<file path="config.mk">
export PLATFORM = asap7
export DESIGN_NAME = timer_unit
export DESIGN_NICKNAME = d
export VERILOG_FILES = /design/src/rtl/timer_pkg.sv /design/src/rtl/timer_prescaler.sv /design/src/rtl/timer_unit.sv
export SDC_FILE = /design/constraint.sdc
export NUM_CORES = 1
export LEC_CHECK = 0
export BUFFER_PORTS_ARGS = -buffer_cell BUFx2_ASAP7_75t_R
export CORE_MARGIN = 1.2
export CORE_UTILIZATION = 45
export CORNER = TC
export CTS_CLUSTER_SIZE = 12
export DETAILED_ROUTE_END_ITERATION = 8
export PLACE_DENSITY = 0.68
export SLEW_MARGIN = 5
export SYNTH_ARGS = -nofsm -noshare
export SYNTH_HDL_FRONTEND = slang
export SYNTH_SLANG_ARGS = --single-unit
</file>
<file path="constraint.sdc">
# times in ps, capacitances in fF
create_clock -name clk -period 470 [get_ports clk]
set_input_delay 94 -clock clk [delete_from_list [all_inputs] [get_ports clk]]
set_output_delay 94 -clock clk [all_outputs]
set_load 3 [all_outputs]
</file>
<file path="src/rtl/timer_pkg.sv">
// Shared types and constants for the TIMER custom-instruction peripheral.
// The optional preload behaviour is selected by the TIMER_PRELOAD_EN macro in timer_unit.
package timer_pkg;

   localparam int unsigned CNT_W_DEF    = 32;
   localparam logic [6:0]  TIMER_OPCODE = 7'b0100101;

   typedef enum logic [2:0] {
      TIM_ENABLE  = 3'b000,
      TIM_PSC_I   = 3'b001,
      TIM_ARR_I   = 3'b010,
      TIM_CLEAR   = 3'b011,
      TIM_PSC_REG = 3'b100,
      TIM_ARR_REG = 3'b101,
      TIM_RSVD    = 3'b110,
      TIM_DISABLE = 3'b111
   } timer_cmd_e;

   typedef enum logic {
      IDLE = 1'b0,
      RUN  = 1'b1
   } timer_state_e;

endpackage

</file>
<file path="src/rtl/timer_prescaler.sv">
// Prescaler stage: counts run cycles and emits a tick when psc_cnt reaches psc.
// clr zeroes the count and masks the tick for that cycle.
module timer_prescaler
   import timer_pkg::*;
#(
   parameter int unsigned CNT_W = CNT_W_DEF
) (
   input  logic             clk,
   input  logic             reset,
   input  logic [CNT_W-1:0] psc,
   input  logic             run,
   input  logic             clr,
   output logic             tick
);

   logic [CNT_W-1:0] r_psc_cnt;
   logic             w_wrap;

   assign w_wrap = (r_psc_cnt >= psc);
   assign tick   = run && w_wrap && !clr;

   always_ff @(posedge clk) begin
      if (reset) begin
         r_psc_cnt <= '0;
      end else if (clr) begin
         r_psc_cnt <= '0;
      end else if (run) begin
         if (w_wrap) r_psc_cnt <= '0;
         else        r_psc_cnt <= r_psc_cnt + CNT_W'(1);
      end
   end

endmodule

</file>
<file path="src/rtl/timer_unit.sv">
// TIMER instruction executor: prescaled auto-reload up-counter with overflow flag/pulse.
// Define TIMER_PRELOAD_EN to route PSC/ARR writes through shadow registers.
module timer_unit
   import timer_pkg::*;
#(
   parameter int unsigned      CNT_W   = CNT_W_DEF,
   parameter logic [CNT_W-1:0] ARR_RST = {CNT_W{1'b1}},
   parameter logic [CNT_W-1:0] PSC_RST = '0
) (
   input  logic             clk,
   input  logic             reset,
   input  logic             cmd_valid,
   input  logic [2:0]       funct3,
   input  logic [CNT_W-1:0] operand,
   output logic [CNT_W-1:0] cnt_out,
   output logic             running,
   output logic             ovf_flag,
   output logic             ovf_pulse
);

   timer_state_e     r_state;
   logic [CNT_W-1:0] r_cnt;
   logic [CNT_W-1:0] r_psc;
   logic [CNT_W-1:0] r_arr;
   logic             r_ovf_flag;
   logic             r_ovf_pulse;

   timer_cmd_e w_cmd;
   logic       w_en, w_dis, w_clr, w_psc_wr, w_arr_wr;
   logic       w_run, w_tick, w_upd;

   assign w_cmd    = timer_cmd_e'(funct3);
   assign w_en     = cmd_valid && (w_cmd == TIM_ENABLE);
   assign w_dis    = cmd_valid && (w_cmd == TIM_DISABLE);
   assign w_clr    = cmd_valid && (w_cmd == TIM_CLEAR);
   assign w_psc_wr = cmd_valid && ((w_cmd == TIM_PSC_I) || (w_cmd == TIM_PSC_REG));
   assign w_arr_wr = cmd_valid && ((w_cmd == TIM_ARR_I) || (w_cmd == TIM_ARR_REG));

   // A DISABLE freezes both counters in the cycle it arrives.
   assign w_run = (r_state == RUN) && !w_dis;
   assign w_upd = w_tick && (r_cnt >= r_arr);

   timer_prescaler #(
      .CNT_W (CNT_W)
   ) u_psc (
      .clk   (clk),
      .reset (reset),
      .psc   (r_psc),
      .run   (w_run),
      .clr   (w_clr),
      .tick  (w_tick)
   );

`ifdef TIMER_PRELOAD_EN
   logic [CNT_W-1:0] r_psc_sh;
   logic [CNT_W-1:0] r_arr_sh;
   logic             w_load;

   assign w_load = w_upd || w_clr || (w_en && (r_state == IDLE));

   always_ff @(posedge clk) begin
      if (reset) begin
         r_psc_sh <= PSC_RST;
         r_arr_sh <= ARR_RST;
         r_psc    <= PSC_RST;
         r_arr    <= ARR_RST;
      end else begin
         if (w_psc_wr) r_psc_sh <= operand;
         if (w_arr_wr) r_arr_sh <= operand;
         if (w_load) begin
            r_psc <= r_psc_sh;
            r_arr <= r_arr_sh;
         end
      end
   end
`else
   always_ff @(posedge clk) begin
      if (reset) begin
         r_psc <= PSC_RST;
         r_arr <= ARR_RST;
      end else begin
         if (w_psc_wr) r_psc <= operand;
         if (w_arr_wr) r_arr <= operand;
      end
   end
`endif

   // FSM, counter and overflow flags; CLEAR outranks a coincident update.
   always_ff @(posedge clk) begin
      if (reset) begin
         r_state     <= IDLE;
         r_cnt       <= '0;
         r_ovf_flag  <= 1'b0;
         r_ovf_pulse <= 1'b0;
      end else begin
         r_ovf_pulse <= w_upd;
         case (r_state)
            IDLE:    if (w_en)  r_state <= RUN;
            RUN:     if (w_dis) r_state <= IDLE;
            default:            r_state <= IDLE;
         endcase
         if (w_clr) begin
            r_cnt      <= '0;
            r_ovf_flag <= 1'b0;
         end else if (w_upd) begin
            r_cnt      <= '0;
            r_ovf_flag <= 1'b1;
         end else if (w_tick) begin
            r_cnt      <= r_cnt + CNT_W'(1);
         end
      end
   end

   assign cnt_out   = r_cnt;
   assign running   = (r_state == RUN);
   assign ovf_flag  = r_ovf_flag;
   assign ovf_pulse = r_ovf_pulse;

endmodule
</file>
# Word level (Yosys, flattened, before mapping)
# Cells that the tools add are included.
# word_totals
reg_bits	131
in_bits	38
elab_cells	38
# op_classes
mux	4
magnitude_cmp	2
add_sub_neg	2
n_reduce_logical	16
bitwise_logic	1
n_eq_ne	6
# ops
op	n
32-bit by 1-bit adder with 32-bit output, second input constant	2
32-bit >= comparator	2
32-bit two-way mux	1
3-bit == test, second input constant	3
1-bit logical AND	9
3-bit by 2-bit == test with 1-bit output, second input constant	2
3-bit by 1-bit == test with 1-bit output, second input constant	1
3-bit zero test	1
3-bit OR reduction	1
1-bit zero test	2
1-bit logical OR	2
1-bit two-way mux	2
1-bit case mux with 2 select lines	1
2-bit OR reduction	1
1-bit NOT	1

# Logic depth before layout (Yosys ltp)
# Gate-level depths: netlist (run 1).
# depth
ltp_word	8
mapped_depth	10
ltp_nobuf	9

# Cells and area by module
# Synthesis (run 1) repeated with hierarchy kept, for this count alone.
# unflattened
cells_unflattened	832
hier_area_um2	108.315
# modules_own_cells
mod	seq_area_each_um2	area_each_um2	instances	cells_each
timer_unit	28.868	74.839	1	584
timer_prescaler	9.331	33.476	1	248

# Least setup slack after synthesis (run 1)
# OpenSTA, ideal clock, no wires.
# synth_path
kind	input to register
start	input port funct3[2]
end	register u_psc.r_psc_cnt[31]
cell_stages	9
arrival_ps	441.6
path_slack_ps	13.6
n_path_buf	0
t_required_ps	455.2
path_cell_list	AND4x1 -> OR3x2 -> OR4x2 -> OR3x1 -> OR5x1 -> OR2x2 -> OR5x1 -> XNOR2x1 -> AND2x4
# synth_via
elab_chain_len	4
word_cells_on_any_way	7
# synth_rtl
element	line	source
from (decl)	timer_unit.sv:13	input logic [2:0] funct3,
3-bit == test	timer_unit.sv:34	assign w_dis = cmd_valid && (w_cmd == TIM_DISABLE);
1-bit logical AND	timer_unit.sv:34	
1-bit zero test	timer_unit.sv:40	assign w_run = (r_state == RUN) && !w_dis;
1-bit logical AND	timer_unit.sv:40	
to (signal assigned)	timer_prescaler.sv:29	else r_psc_cnt <= r_psc_cnt + CNT_W'(1);
to (decl)	timer_prescaler.sv:16	logic [CNT_W-1:0] r_psc_cnt;
# Several ways; a longest one is shown, not always the timed one.
# A chain may end at the register's enable or synchronous reset.

# Worst setup path in the final report (run 1)
# layout_path
start	register u_psc.r_psc_cnt[28]
end	register r_cnt[10] (netlist: cnt_out[10])
# layout_via
elab_chain_len	5
# layout_rtl
element	line	source
32-bit >= comparator (*)	timer_prescaler.sv:19	assign w_wrap = (r_psc_cnt >= psc);
1-bit logical AND (*) (2 in a row)	timer_prescaler.sv:20	assign tick = run && w_wrap && !clr;
1-bit logical AND	timer_unit.sv:41	assign w_upd = w_tick && (r_cnt >= r_arr);
3-bit OR reduction (no source line)	--	
to (signal assigned)	timer_unit.sv:109	r_cnt <= r_cnt + CNT_W'(1);
to (decl)	timer_unit.sv:22	logic [CNT_W-1:0] r_cnt;
# Mark *: on every way between the ends. The rest lies on a longest branch, timed or not.

==> results of run 1 <==
worst max-delay path, cell delays in order (launching register included):
cell and delay, ps:
DFFHQNx1 73, AND2x2 30, OA222x2 35, AND4x1 41, OA211x2 32, AO211x2 28
OA31x2 53, OA211x2 41, NOR2x1 12, BUFx3 38, OA211x2 50
per-layer routing:
metal	track usage (%)	part of all wire (%)
M2	18.3	43
M3	15.4	48
M4	2.66	7.3
M5	1.71	1.8
M6	0	0
M7	0	0
cell type report:
class | instances | area, sq um | share of cell area (%)
Multi-Input combinational cell | 542 | 58.6 | 50.6
Sequential cell | 131 | 38.2 | 33.0
Timing Repair Buffer | 91 | 7.03 | 6.06
Clock buffer | 28 | 5.06 | 4.37
Inverter | 84 | 3.67 | 3.17
Tap cell | 110 | 3.21 | 2.77
Clock inverter | 1 | 0.0729 | 0.0629
per-stage QoR:
stage	total power, mW	hold WS (ps)	area [sq um]	cells	utilization [%]
3_3_place_gp	0.428	61.8	111	958	49.5
3_5_place_dp	0.428	61.7	111	958	49.5
5_1_grt	0.777	37.4	116	987	51.8
4_1_cts	0.762	43.1	116	987	51.8
6_report	0.759	42.1	116	987	51.8
2_1_floorplan	0.414	58.2	103	788	-
Yosys cell counts:
library cell  number  share of area, %
XNOR2x1            2              0.34
AO21x1            57               4.9
INVx1             84               3.6
AO211x2            2              0.45
OA31x2             4              0.85
OR4x1              7              0.70
OR3x1             24               2.0
AOI211x1           1              0.17
AO222x2            1              0.17
OA21x2            11               1.1
OR5x1              4              0.45
NAND2x1           81               6.9
OA211x2           59               6.7
AND3x1            39               3.3
AOI221x1           3              0.60
NOR2x1            18               1.5
AND2x2            38               3.2
OA221x2            1              0.23
OAI22x1            1              0.14
OA222x2            2              0.34
DFFHQNx1         131                37
AOI21x1            4              0.45
MAJx2              8               1.0
XOR2x2             1              0.16
OR4x2              1              0.11
NAND3x1            1              0.16
OR3x2              1             0.099
AOI22x1            4              0.57
AND4x1            15               1.5
BUFx2             31               2.2
AND2x4             1              0.14
OR2x2             50               4.3
XNOR2x2           56               8.7
AO31x2             1              0.23
NOR3x1             3              0.47
AO22x1            21               2.7
OA22x2             1              0.14
OAI21x1           13               1.5
AO32x1             3              0.34
AO221x1            3              0.43
layout by cell type, fill, tap and decap left out, types with 2 or more instances in the layout:
master / count
OA21x2: 11
AOI221x1: 3
XNOR2x2: 56
AOI21x1: 4
BUFx2: 74
DFFHQNx1: 131
OR2x2: 50
INVx1: 84
AND3x1: 39
NAND2x1: 81
OAI21x1: 13
OR3x1: 24
NOR2x1: 18
MAJx2: 8
AO22x1: 21
AO211x2: 2
XNOR2x1: 2
AOI22x1: 4
BUFx10: 18
AND4x1: 15
AO32x1: 3
BUFx4f: 6
AO221x1: 3
OA211x2: 59
AND2x2: 38
OA31x2: 4
BUFx3: 17
AO21x1: 57
BUFx6f: 2
OR4x1: 7
OR5x1: 4
OA222x2: 2
NOR3x1: 3
flip-flops by register name, indices dropped and copies added, names as in the netlist:
signal           count
running              1
r_arr               32
cnt_out             32
ovf_pulse            1
ovf_flag             1
u_psc.r_psc_cnt     32
r_psc               32
power by group through the flow:
stage / clock [mW] / combinational (mW) / sequential, mW
2_1_floorplan: 0 / 0.0523 / 0.362
3_3_place_gp: 0 / 0.0645 / 0.363
3_5_place_dp: 0 / 0.0647 / 0.363
4_1_cts: 0.344 / 0.0649 / 0.354
5_1_grt: 0.355 / 0.0684 / 0.354
6_report: 0.341 / 0.0647 / 0.353
logic make-up (layout without fill, tap and decap cells):
group	count (synthesis)	count (layout)	synth area share (%)
adder cells (fa/ha/maj)	8	8	1.02
AO/OA/AOI/OAI	192	192	21.9
XOR/XNOR	59	59	9.24
AND/OR/NAND/NOR	283	283	24.9
buffers and inverters	115	204	5.77
flip-flops	131	131	37.2
worst max-delay path by stage:
stage / end
after detailed placement: u_psc.r_psc_cnt[31]
after global routing: cnt_out[10]
after floorplan: u_psc.r_psc_cnt[31]
after global placement: u_psc.r_psc_cnt[31]
final: cnt_out[10]
after CTS: cnt_out[25]
==> flow_summary.yaml, run 1 <==
status:
  status: "completed"
yosys:
  ys_warn_count: 1
  synth_cell_types: 40
  syn_avg_cell_area_sq_um: 0.130
  synth_nets: 826
  synth_area_sq_um: 103
  syn-instance-count: 788
  ys_ff_latch: 131
  ys_seq_area_share_pct: 37.2
die:
  ioPinCount: 73
  die_area_sq_um: 307
  start_util_pct: 45.9
  core_sq_um: 224
  die_x_microns: 17.5
  rows: 55
  die_y_microns: 17.5
run:
  drv.max_cap_violation_count: 0
clocking:
  cts_setup_buffers: 0
  cts_sinks: 131
  ctsHoldBuffers: 0
  cts.repair.resized: 0
  clkSlewWorstSetupHoldPaths_ps: 15
  worstSkewPairLatency_ps: 87
  root_buffer: "BUFx4"
  cts_buffer_depth: 2
  cts_buffers: 17
  htree_levels: 4
  cts_tree: "built"
global_routing:
  grt-ovfl-total: 0
  grt.total_usage_pct: 7.80
  grt_max_degree: 65
  grt_pass1_wl_microns: 3110
  grt_pass1_vias: 6609
power_and_ir_drop:
  p_per_area_nw_per_um2: 6550
  p_clk_share_pct: 45.0
  netSwitchingPower_mw: 0.165
  p_comb_share_pct: 8.5
  leakagePower_nw: 115
  power_frac_seq_pct: 46.5
  vdd_ir_drop_max_mv: 2.25
  switching_share_pct: 21.8
  power.internal_mw: 0.594
min_path:
  hold_class: "in -> reg"
  holdPathEnd: "r_psc[31]"
  min_delay_path_depth: 2
  worstHoldStart: "operand[31]"
sta:
  setup_tns_ps: 0
  hold_violations: 0
  setup_ws_ps: 19.3
  max_freq_mhz: 2220
  fin_crit_ps: 451
  worstMarginPinSlew_ps: 140
  setup_viol: 0
  drv_slew: 0
  rsz0062_at_grt: "no"
  post-route-period-util_pct: 95.9
  maxSlewHeadroom_pct: 56.2
  skew_ps: 9.45
finish:
  fillers: 1144
  syn_to_final_growth_pct: 12.8
  fin_nets: 905
  drive_gt1_share_pct: 40.8
  antenna_cells: 0
setup_path:
  cp_max_fo: 26
  startpoint: "u_psc.r_psc_cnt[28]"
  r2r_cells: 10
  worst_r2r_endpoint: "cnt_out[10]"
  worstReg2RegStart: "u_psc.r_psc_cnt[28]"
  cp.required_ps: 545
  rrSetupSlack_ps: 19
  crit_path_start_kind: "register"
  cp.arrival_ps: 525
  cp-end-kind: "register"
  criticalPathCategory: "reg -> reg"
route:
  post-route-drc-count: 0
  drt_iter0_markers: 128
  dr.pass1.iters: 3
  wl_m2_microns: 820
  routed_wl_microns: 1930
  ant_nets: 0
  m4WireLength_microns: 141
  wl_m3_microns: 927
  via_per_inst: 7.05
  wl_per_cell_microns: 1.95
  vias: 6958
place:
  place_congestion: 0.540
  pre_cts_ws_ps: 21.1
  portBuffers: 72
  place_hpwl_microns: 1450
(Power assumes the default switching activity.)
==> inputs of run 2 (changes only) <==
--- a/config.mk
+++ b/config.mk
@@ -12,6 +12,7 @@
 export CTS_CLUSTER_SIZE = 12
 export DETAILED_ROUTE_END_ITERATION = 8
 export PLACE_DENSITY = 0.68
+export RECOVER_POWER = 25
 export SLEW_MARGIN = 5
 export SYNTH_ARGS = -nofsm -noshare
 export SYNTH_HDL_FRONTEND = slang
==> flow_summary.yaml, run 2 (synthesis gave the netlist of run 1 again) <==
global_routing:
  grt_max_degree: 65
  grt.total_usage_pct: 7.80
  grt-ovfl-total: 0
  grt_pass1_wl_microns: 3110
  grt_pass1_vias: 6609
sta:
  setup_viol: 0
  rsz0062_at_grt: "no"
  max_freq_mhz: 2230
  drv_slew: 0
  fin_crit_ps: 449
  worstMarginPinSlew_ps: 281
  post-route-period-util_pct: 95.5
  hold_violations: 0
  setup_tns_ps: 0
  maxSlewHeadroom_pct: 12.3
  skew_ps: 8.85
die:
  start_util_pct: 45.9
  ioPinCount: 73
  die_x_microns: 17.5
  die_y_microns: 17.5
  rows: 55
  die_area_sq_um: 307
  core_sq_um: 224
finish:
  stdcell_count: 987
  antenna_cells: 0
  final_cell_mix: "131 x DFFHQNx1, 84 x INVx1, 81 x NAND2x1"
  final_common_cell: "DFFHQNx1"
  fin_nets: 905
  drive_gt1_share_pct: 40.8
  syn_to_final_growth_pct: 12.6
clocking:
  clkSlewWorstSetupHoldPaths_ps: 15
  cts_buffers: 17
  htree_levels: 4
  cts_buffer_depth: 2
  cts.repair.resized: 0
  cts_tree: "built"
  root_buffer: "BUFx4"
  worstSkewPairLatency_ps: 87
  cts_sinks: 131
  ctsHoldBuffers: 0
  cts_setup_buffers: 0
status:
  status: "completed"
setup_path:
  cp.required_ps: 550
  crit_path_start_kind: "register"
  cp.arrival_ps: 529
  cp_max_fo: 7
  criticalPathCategory: "reg -> reg"
  cp-end-kind: "register"
power_and_ir_drop:
  leakagePower_nw: 114
  p_per_area_nw_per_um2: 6560
  vdd_ir_drop_max_mv: 2.24
route:
  drt_iter0_markers: 132
  routed_wl_microns: 1930
  via_per_inst: 7.01
  dr.pass1.iters: 3
  post-route-drc-count: 0
  vias: 6922
  wl_per_cell_microns: 1.95
  ant_nets: 0
run:
  drv.max_cap_violation_count: 0
place:
  place_hpwl_microns: 1450
  place_congestion: 0.540
  portBuffers: 72
  dpl.cell_count: 958
min_path:
  hold_class: "in -> reg"
## run 2: cell count changes in the layout (fill, tap and decap cells not counted)
| cell | delta |
|---|---|
| BUFx3 | -3 |
| BUFx2 | +4 |
| BUFx6f | -1 |
## run 2: critical path, cell delays in order, from the launching register on
cell	delay (ps)
DFFHQNx1	62
OR4x1	46
OR3x1	37
OR4x1	56
OR3x1	44
OR5x1	59
NOR2x1	20
AND4x1	58
XNOR2x2	43
AND2x2	19
## run 2: final cells by class
| type | count | area (sq um) |
|---|---|---|
| Fill cell | 1146 | 108 |
| Multi-Input combinational cell | 542 | 58.6 |
| Sequential cell | 131 | 38.2 |
| Timing Repair Buffer | 91 | 6.91 |
| Clock buffer | 28 | 5.06 |
| Inverter | 84 | 3.67 |
| Tap cell | 110 | 3.21 |
| Clock inverter | 1 | 0.0729 |
## run 2: report_power, final
group	total [mW]	internal (mW)	switching, mW
Sequential	0.353	0.344	0.00960
Clock	0.341	0.215	0.126
Combinational	0.0650	0.0352	0.0297
Total	0.760	0.594	0.165
## run 2: final timing paths
| check | endpoint | cells past startpoint | from | slack [ps] |
|---|---|---|---|---|
| worst max-delay path | cnt_out[25] | 9 | cnt_out[3] | 21 |
| worst min-delay path | r_psc[31] | 2 | operand[31] | 43 |
| worst max register to register | cnt_out[25] | 9 | cnt_out[3] | 21 |
| worst min register to register | cnt_out[31] | 1 | cnt_out[31] | 62 |
## run 2: stage by stage
stage / hold slack, ps / instance area (sq um) / worst slack [ps] / utilization (%) / power, mW
final: 42.6 / 116 / 20.9 / 51.7 / 0.760
after global routing: 37.4 / 116 / 1.36 / 51.7 / 0.777
after detailed placement: 61.7 / 111 / 21.1 / 49.5 / 0.428
after CTS: 43.1 / 116 / 20.5 / 51.8 / 0.762
after floorplan: 58.2 / 103 / 13.6 / - / 0.414
after global placement: 61.8 / 111 / 23.0 / 49.5 / 0.428
## run 2: per-layer routing
layer,track usage (%),wire [microns],vias up
M1,-,-,2862
M2,18.3,818,3770
M3,15.4,932,252
M4,2.66,138,38
M5,1.71,35,0
M6,0,0,0
M7,0,0,-
==> inputs of run 3 (changes only) <==
==> constraint.sdc (replaced) <==
# times in ps, capacitances in fF
create_clock -name clk -period 470 [get_ports clk]
set_input_delay 70.5 -clock clk [delete_from_list [all_inputs] [get_ports clk]]
set_output_delay 70.5 -clock clk [all_outputs]
set_load 3 [all_outputs]
==> flow_summary.yaml, run 3 (synthesis gave the netlist of run 1 again) <==
setup_path:
  cp.arrival_ps: 520
  startpoint: "u_psc.r_psc_cnt[28]"
  r2r_cells: 10
  criticalPathCategory: "reg -> reg"
  cp.required_ps: 549
  worstReg2RegStart: "u_psc.r_psc_cnt[28]"
  cp-end-kind: "register"
  rrSetupSlack_ps: 29
  worst_r2r_endpoint: "cnt_out[2]"
  crit_path_start_kind: "register"
  cp_max_fo: 26
finish:
  antenna_cells: 0
  fillers: 1166
  drive_gt1_share_pct: 40.8
  fin_nets: 902
  seqCellArea_sq_um: 38.2
  stdcell_count: 987
  final_cell_mix: "131 x DFFHQNx1, 84 x INVx1, 81 x NAND2x1"
  post-route-util_pct: 51.6
  syn_to_final_growth_pct: 12.3
  multi_input_area_sq_um: 58.6
  final_common_cell: "DFFHQNx1"
  design_area_sq_um: 115
min_path:
  hold_class: "in -> reg"
  min_delay_path_depth: 2
  holdPathEnd: "r_psc[28]"
  worstHoldStart: "operand[28]"
sta:
  worstMarginPinSlew_ps: 160
  hold_slack_ps: 17.3
  setup_tns_ps: 0
  fin_crit_ps: 441
  skew_ps: 8.27
  max_freq_mhz: 2270
  setup_viol: 0
  maxSlewHeadroom_pct: 49.9
  rsz0062_at_grt: "no"
  hold_violations: 0
  drv_slew: 0
  post-route-period-util_pct: 93.9
global_routing:
  grt_max_degree: 43
  grt_pass1_wl_microns: 3100
  grt-ovfl-total: 0
  grt_pass1_vias: 6519
  grt.total_usage_pct: 7.79
route:
  wl_per_cell_microns: 1.96
  dr.pass1.iters: 3
  wl_m3_microns: 912
  vias: 6984
  post-route-drc-count: 0
  drt_iter0_markers: 113
  ant_nets: 0
  m4WireLength_microns: 167
  via_per_inst: 7.08
  wl_m2_microns: 824
  routed_wl_microns: 1940
place:
  dpl.cell_count: 955
  place_hpwl_microns: 1480
  portBuffers: 72
  placed_area_sq_um: 110
  place_congestion: 0.551
clocking:
  cts_tree: "built"
  ctsHoldBuffers: 0
  worstSkewPairLatency_ps: 87
  cts.repair.resized: 0
  clkSlewWorstSetupHoldPaths_ps: 15
  cts_setup_buffers: 0
  root_buffer: "BUFx4"
  cts_buffers: 17
  cts_buffer_depth: 2
  htree_levels: 4
  cts_sinks: 131
status:
  status: "completed"
power_and_ir_drop:
  leakagePower_nw: 114
  p_per_area_nw_per_um2: 6510
  vdd_ir_drop_max_mv: 2.59
die:
  ioPinCount: 73
  core_sq_um: 224
  rows: 55
  die_x_microns: 17.5
  die_area_sq_um: 307
  start_util_pct: 45.9
  die_y_microns: 17.5
run:
  drv.max_cap_violation_count: 0
-- run 3: final cells by class --
cell class              count  area share [%]
clock buffers              22            3.65
clock inverters            10           0.733
inverters                  84            3.18
multi-input cells         542            50.8
flip-flops and latches    131            33.1
well taps                 110            2.78
repair buffers             88            5.77
-- run 3: worst max path at each step --
stage,end,slack [ps],depth (start not counted)
final,cnt_out[2],29,10
after global routing,cnt_out[2],13,10
after CTS,cnt_out[9],33,10
after detailed placement,u_psc.r_psc_cnt[31],29,10
after global placement,u_psc.r_psc_cnt[18],33,11
after floorplan,u_psc.r_psc_cnt[31],25,9
-- run 3: power breakdown --
group	switching (mW)	internal, mW	total [mW]
registers	0.00967	0.343	0.353
clock network	0.142	0.193	0.335
logic	0.0298	0.0341	0.0640
total	0.181	0.570	0.752
-- run 3: metrics by stage --
step / setup slack, ps / total power [mW]
final: 28.8 / 0.752
after global routing: 13.2 / 0.770
after CTS: 32.8 / 0.755
after detailed placement: 29.4 / 0.427
after global placement: 32.8 / 0.427
after floorplan: 25.4 / 0.414
-- run 3: layer usage --
metal,vias to the layer above,GRT usage (%),part of all wire (%)
M1,2858,-,-
M2,3806,18.6,43
M3,282,15.0,47
M4,38,2.99,8.6
M5,0,1.55,1.7
M6,0,0,0
M7,-,0,0
-- run 3: critical path, cell delays in order (launching register included) --
cell	delay [ps]
DFFHQNx1	72
AND2x2	30
OA222x2	34
AND4x1	40
OA211x2	32
AO211x2	29
OA31x2	50
OA211x2	40
NOR2x1	12
BUFx3	37
OA211x2	51
